--- src/rtl/instr_fetch_queue.sv ---
// Prefetching instruction fetch stage. It issues sequential word fetches to a multi-cycle imem,
// buffers the in-order responses in a FIFO, and hands {instruction, pc} to the core over valid/ready.
module instr_fetch_queue #(
   parameter int          DEPTH           = 4,
   parameter int          MAX_OUTSTANDING = 2,
   parameter logic [31:0] RESET_PC        = 32'h0
) (
   input  logic        clock,
   input  logic        reset,
   input  logic        redirect,
   input  logic [31:0] redirect_pc,
   output logic        imem_req,
   output logic [31:0] imem_addr,
   input  logic        imem_gnt,
   input  logic        imem_rvalid,
   input  logic [31:0] imem_rdata,
   output logic        instr_valid,
   output logic [31:0] instruction,
   output logic [31:0] instr_pc,
   input  logic        instr_ready
);

   localparam int PW = (DEPTH > 2) ? $clog2(DEPTH) : 1;
   localparam int CW = $clog2(DEPTH + 1);
   localparam int OW = $clog2(MAX_OUTSTANDING + 1);

   logic [31:0]   r_fetch_pc;
   logic [31:0]   r_resp_pc;
   logic [CW-1:0] r_count;
   logic [OW-1:0] r_outstanding;
   logic [OW-1:0] r_drop;
   logic [PW-1:0] r_rd_ptr;
   logic [PW-1:0] r_wr_ptr;
   logic [63:0]   r_mem [DEPTH];

   logic [31:0]   w_redirect_pc;
   logic [CW:0]   w_in_use;
   logic          w_grant;
   logic          w_resp;
   logic          w_push;
   logic          w_pop;
   logic [63:0]   w_head;

   assign w_redirect_pc = redirect_pc & ~32'h3;

   // In-flight requests count against FIFO space so that every response has a slot waiting for it.
   assign w_in_use = {1'b0, r_count} + (CW+1)'(r_outstanding);

   assign imem_req  = reset & ~redirect
                    & (w_in_use < (CW+1)'(DEPTH))
                    & (r_outstanding < OW'(MAX_OUTSTANDING));
   assign imem_addr = r_fetch_pc;

   assign w_grant = imem_req & imem_gnt;
   assign w_resp  = imem_rvalid & (r_outstanding != '0);
   assign w_push  = w_resp & (r_drop == '0) & ~redirect;
   assign w_pop   = instr_valid & instr_ready;

   assign w_head      = r_mem[r_rd_ptr];
   assign instr_valid = (r_count != '0);
   assign instruction = instr_valid ? w_head[63:32] : 32'h0;
   assign instr_pc    = instr_valid ? w_head[31:0]  : 32'h0;

   // NOTE: sequential state uses <= only, so every process sees the pre-edge values of its peers.
   always_ff @(posedge clock or negedge reset) begin
      if (!reset) begin
         r_fetch_pc    <= RESET_PC;
         r_resp_pc     <= RESET_PC;
         r_count       <= '0;
         r_outstanding <= '0;
         r_drop        <= '0;
         r_rd_ptr      <= '0;
         r_wr_ptr      <= '0;
      end else if (redirect) begin
         // Everything still in flight after this edge belongs to the old stream.
         r_fetch_pc    <= w_redirect_pc;
         r_resp_pc     <= w_redirect_pc;
         r_count       <= '0;
         r_rd_ptr      <= '0;
         r_wr_ptr      <= '0;
         r_outstanding <= r_outstanding - OW'(w_resp);
         r_drop        <= r_outstanding - OW'(w_resp);
      end else begin
         if (w_grant) r_fetch_pc <= r_fetch_pc + 32'd4;
         r_outstanding <= r_outstanding + OW'(w_grant) - OW'(w_resp);
         if (w_resp && (r_drop != '0)) r_drop <= r_drop - OW'(1);
         if (w_push) begin
            r_wr_ptr  <= r_wr_ptr + PW'(1);
            r_resp_pc <= r_resp_pc + 32'd4;
         end
         if (w_pop) r_rd_ptr <= r_rd_ptr + PW'(1);
         r_count <= r_count + CW'(w_push) - CW'(w_pop);
      end
   end

   // NOTE: the storage array has no reset; empty-state outputs are masked by instr_valid instead.
   always_ff @(posedge clock) begin
      if (w_push) r_mem[r_wr_ptr] <= {imem_rdata, r_resp_pc};
   end

endmodule

--- config.mk ---
export PLATFORM = ihp-sg13g2
export DESIGN_NAME = instr_fetch_queue
export DESIGN_NICKNAME = d
export VERILOG_FILES = /design/src/rtl/instr_fetch_queue.sv
export SDC_FILE = /design/constraint.sdc
export NUM_CORES = 1
export LEC_CHECK = 0
export BUFFER_PORTS_ARGS = -buffer_cell sg13g2_buf_2
export CAP_MARGIN = 30
export CORE_MARGIN = 20
export CORE_UTILIZATION = 39
export DETAILED_ROUTE_END_ITERATION = 7
export GPL_ROUTABILITY_DRIVEN = 0
export PLACE_DENSITY_LB_ADDON = 0.05
export SYNTH_ARGS = -nofsm -noshare
export SYNTH_HDL_FRONTEND = slang
export SYNTH_SLANG_ARGS = --single-unit
--- constraint.sdc ---
create_clock -name clock -period 1.93 [get_ports clock]
set_input_delay 0.0965 -clock clock [delete_from_list [all_inputs] [get_ports clock]]
set_output_delay 0.0965 -clock clock [all_outputs]
set_load 0.01 [all_outputs]
# Word-level counts from Yosys, hierarchy flattened
# Memories as Yosys holds them, arrays and structs flattened.
# Index checks and enable logic that the tools add are counted.
# word_totals
mem_bits_rw	256
memories	1
ff_bits	75
in_bits	70
wordCells	55
# memory_table
memory	words	word_bits	rd	rd_clocked_by_memory_dff	wr	line	rtl
r_mem	4	64	1	0	1	34	logic [63:0] r_mem [DEPTH];
# op_classes
magnitude_cmp	2
n_addsub	11
bitwise_logic	9
muxes	16
reduce_logical	9
# ops
op	count
32-bit 2-to-1 mux	6
32-bit by 3-bit adder with 32-bit output (second input constant)	2
2-bit 2-to-1 mux	7
2-bit nonzero test	6
1-bit bitwise AND	8
2-bit by 1-bit adder with 2-bit output (second input constant)	2
3-bit by 2-bit adder with 4-bit output	1
4-bit by 3-bit < comparator with 1-bit output (second input constant)	1
2-bit by 1-bit subtractor with 2-bit output	2
3-bit by 1-bit adder with 3-bit output	1
3-bit 2-to-1 mux	1
3-bit nonzero test	1
3-bit by 1-bit subtractor with 3-bit output	1
2-bit by 1-bit adder with 2-bit output	1
2-bit zero test	1
2-bit < comparator (second input constant)	1
1-bit 2-to-1 mux	2
2-bit by 1-bit subtractor with 2-bit output (second input constant)	1
1-bit logical AND	1
1-bit inverter	1

# Depth between registers and ports, before layout
# logic_depth
word_depth	8
ltp_mapped	9
mapped_depth_nobuf	5

# Worst setup path after synthesis
# OpenSTA, ideal clock, no wires.
# synth_timing
path_type	reg-to-reg
startpoint	reg r_outstanding[0]
endpoint	mem r_mem[0][15]
arrival_time_ns	1.222
path_slack_ns	0.585
stages_incl_launch_ff	9
path_cell_list	dfrbpq_1 o21ai_1 buf_8 or3_2 buf_1 nor4_1 buf_2 buf_2 mux2_1
# synth_via
elab_chain_cells	6
# synth_rtl
element	line	rtl
start: declaration	30	logic [OW-1:0] r_outstanding;
start signal: assignment	81	r_outstanding <= r_outstanding - OW'(w_resp);
start signal: assignment	85	r_outstanding <= r_outstanding + OW'(w_grant) - OW'(w_resp);
2-bit nonzero test	55	assign w_resp = imem_rvalid & (r_outstanding != '0);
1-bit bitwise AND	55	
1-bit bitwise AND (2 in a row)	56	assign w_push = w_resp & (r_drop == '0) & ~redirect;
1-bit 2-to-1 mux	98	if (w_push) r_mem[r_wr_ptr] <= {imem_rdata, r_resp_pc};
1-bit 2-to-1 mux (implied by the code)	98	
end: declaration	34	
# No other way between the ends.

# Final worst setup path
# layout_timing
startpoint	reg r_rd_ptr[0]
endpoint	out instr_pc[23]
# layout_via
elab_chain_cells	2
# layout_rtl
element	line	rtl
start: declaration	32	logic [PW-1:0] r_rd_ptr;
start signal: assignment	91	if (w_pop) r_rd_ptr <= r_rd_ptr + PW'(1);
memory 4 x 64 bit	n/a	
32-bit 2-to-1 mux	62	assign instr_pc = instr_valid ? w_head[31:0] : 32'h0;
end: declaration	19	output logic [31:0] instr_pc,
# No other way between the ends.

==> flow_summary.ini <==
[clocking]
numCtsBuffers = 49
cts-resized-gates = 0
clock-root-buffer = buf_8
clock-sinks = 319
htree_levels = 3
cts_tree = built
clk_latency_ns = 0.32
clockBufferDepth = 3
path_clk_slew_ns = 0.03

[timing]
max_freq_ghz = 0.586
post-route-period-util = 0.885
min_period_ns = 1.71
slew_headroom = 0.824
drv_fanout = 0
hold_viol_final = 0
worst_pin_slew_ns = 0.442
finalSetupTns_ns = 0
setup_viol = 0
fin_skew_ns = 0.00999
rsz0062_at_grt = no
slew_viol_final = 0
fin_ws_ns = 0.223

[place]
dpl-instance-area_um2 = 31100
portBuffers = 161
dp_cells = 1588
dp_hpwl_um = 41100
detailedPlace.worstSlack_ns = 0.308

[setup_path]
crit_chain = buf_2 > buf_2 > mux4_1 > and2_1 > buf_2
cp_max_fo = 8
cp.arrival_ns = 1.61
crit_top_cell = buf_2
required_ns = 1.83
path_class = flip-flop to primary output
cp_slowest_cell = dfrbpq_1
worst_path_largest_cell_delay_ns = 0.35
cp-end-kind = primary output
cp-start-kind = flip-flop

[worst_hold_path]
hold_class = primary input to flip-flop

[yosys]
yosysTopAreaCell = dfrbpq_1
synthTopCellsByArea = dfrbpq_1 56%, mux2_1 17%, mux4_1 8.5%
yosysTopAreaCellShare = 0.560
synth-main-ff-cell = dfrbpq_1
syn_avg_cell_area_um2 = 24.1
synth-seq-area-share = 0.560
yosys_warnings = 1
netlist_instances = 1157
ys_ff_latch = 319
yosysMostFrequentCell = dfrbpq_1
synth_common_cells = 319 x dfrbpq_1, 263 x mux2_1, 69 x and2_1, 62 x mux4_1, 58 x buf_1
synth_area_um2 = 27900
synth.distinct_cells = 37

[power]
power.leakage_uw = 2.52
power_uw = 19100
p_per_area_nw_per_um2 = 560
ir_drop_mv = 6.47

[detailed_routing]
route.detailed.drc = 0
routed_wl_um = 53400
wl_metal2_um = 26900
post_drt_wl_per_cell_um = 31.4
first_pass_iters = 4
drt_first_iter_violations = 272
drtAntennaViolNets = 0
routed_via_density = 5.77
routed-wl-metal4_um = 193
wl_metal3_um = 26200
vias = 9823

[floorplanning]
dieArea_um2 = 94600
rows = 70
fp.coreArea_um2 = 70700
start_util = 0.395
ios = 168
die_x_um = 308
die_h_um = 308
taps = 0

[cells_and_area]
instances_no_fill = 1701
drive_gt1_frac = 0.149
diodes = 0
finalNetCount = 1772
design_area_um2 = 34200
area_delta_synth_final_pct = 22.3

[status]
status = completed

[grt]
track_usage = 0.0743
grt_max_degree = 9
antenna_found_initial = 0
grt.overflow.total = 0
grt_pass1_wl_um = 81400
grt_pass1_vias = 11200

[flow_run]
max_cap_viol_count = 0
worst max-delay path, delay by kind of cell (launching register included):
family                 cells  cell delay [ns]
buffers and inverters      3             0.55
flip-flops                 1             0.35
multiplexers               1             0.30
AND/OR/NAND/NOR            1             0.09
report_power, final:
part           total, µW  switching, µW  internal (µW)
registers          11300            535          10800
logic               2510            893           1610
clock network       5260           1920           3350
total              19100           3340          15800
per-layer routing:
metal | GRT usage | part of all wire
Metal5 | 0 | 0
Metal4 | 0 | 0.0036
Metal2 | 0.167 | 0.50
Metal3 | 0.133 | 0.49
final timing paths:
kind / endpoint / from / slack [ns] / cells after the start
worst max register to register: r_mem[0][17] / r_outstanding[0] / 0.32 / 7
min in group asynchronous: r_resp_pc[29] / reset / 0.18 / 2
worst min-delay path: r_resp_pc[29] / redirect / 0.03 / 2
max in group asynchronous: r_resp_pc[5] / reset / 0.89 / 5
worst max-delay path: instr_pc[23] / r_rd_ptr[0] / 0.22 / 5
worst min register to register: r_mem[2][27] / r_mem[2][27] / 0.29 / 2
layout make-up:
| type | instances | area, µm² |
|---|---|---|
| Tie cell | 252 | 1830 |
| Clock buffer | 49 | 2030 |
| Sequential cell | 319 | 15600 |
| Multi-Input combinational cell | 702 | 11000 |
| Timing Repair Buffer | 362 | 3610 |
| Clock inverter | 1 | 5.44 |
| Inverter | 16 | 87.1 |
| Fill cell | 3923 | 36600 |
logic make-up (layout without fill, tap and decap cells):
family	Yosys count	after routing	synth area share
multiplexers	325	325	0.255
flip-flops	319	319	0.560
AND/OR/NAND/NOR	262	262	0.0904
buffers and inverters	134	428	0.0473
AO/OA/AOI/OAI	72	72	0.0243
XOR/XNOR	43	43	0.0224
other	2	252	0.000520
timing repair:
item                      in CTS  in global routing
hold endpoints to repair     175                  0
setup buffers                  0                  0
hold buffers                  63                  0
stage by stage:
stage,hold WS [ns],utilization
after global routing,0.00389,0.483
final,0.0290,0.483
after global placement,0.273,0.439
after detailed placement,0.281,0.439
after CTS,0.00709,0.483
after floorplan,0.170,-
sequential cells by signal, summed over array words and instances, names as in the netlist:
register       count
imem_addr         30
r_count            3
r_wr_ptr           2
r_drop             2
r_mem            248
r_rd_ptr           2
r_resp_pc         30
r_outstanding      2
cell usage in the layout (no fill, tap or decap), types with 4 or more instances in the layout:
cell type,netlist,routed
a21oi_1,18,18
a22oi_1,5,5
and2_1,69,69
and3_1,7,7
and4_1,4,4
buf_1,58,102
buf_16,0,40
buf_2,39,188
buf_4,4,8
buf_8,17,10
dfrbpq_1,319,319
dlygate4sd3_1,0,63
inv_1,16,17
mux2_1,263,263
mux4_1,62,62
nand2_1,42,42
nand2b_1,7,7
nand3_1,38,38
nand4_1,32,32
nor2_1,15,15
nor2b_1,8,8
nor3_1,6,6
nor4_1,9,9
o21ai_1,45,45
or3_1,7,7
or4_1,5,5
tiehi,1,248
tielo,1,4
xnor2_1,27,27
xor2_1,16,16
No activity file was read; power rests on OpenSTA's default activity.
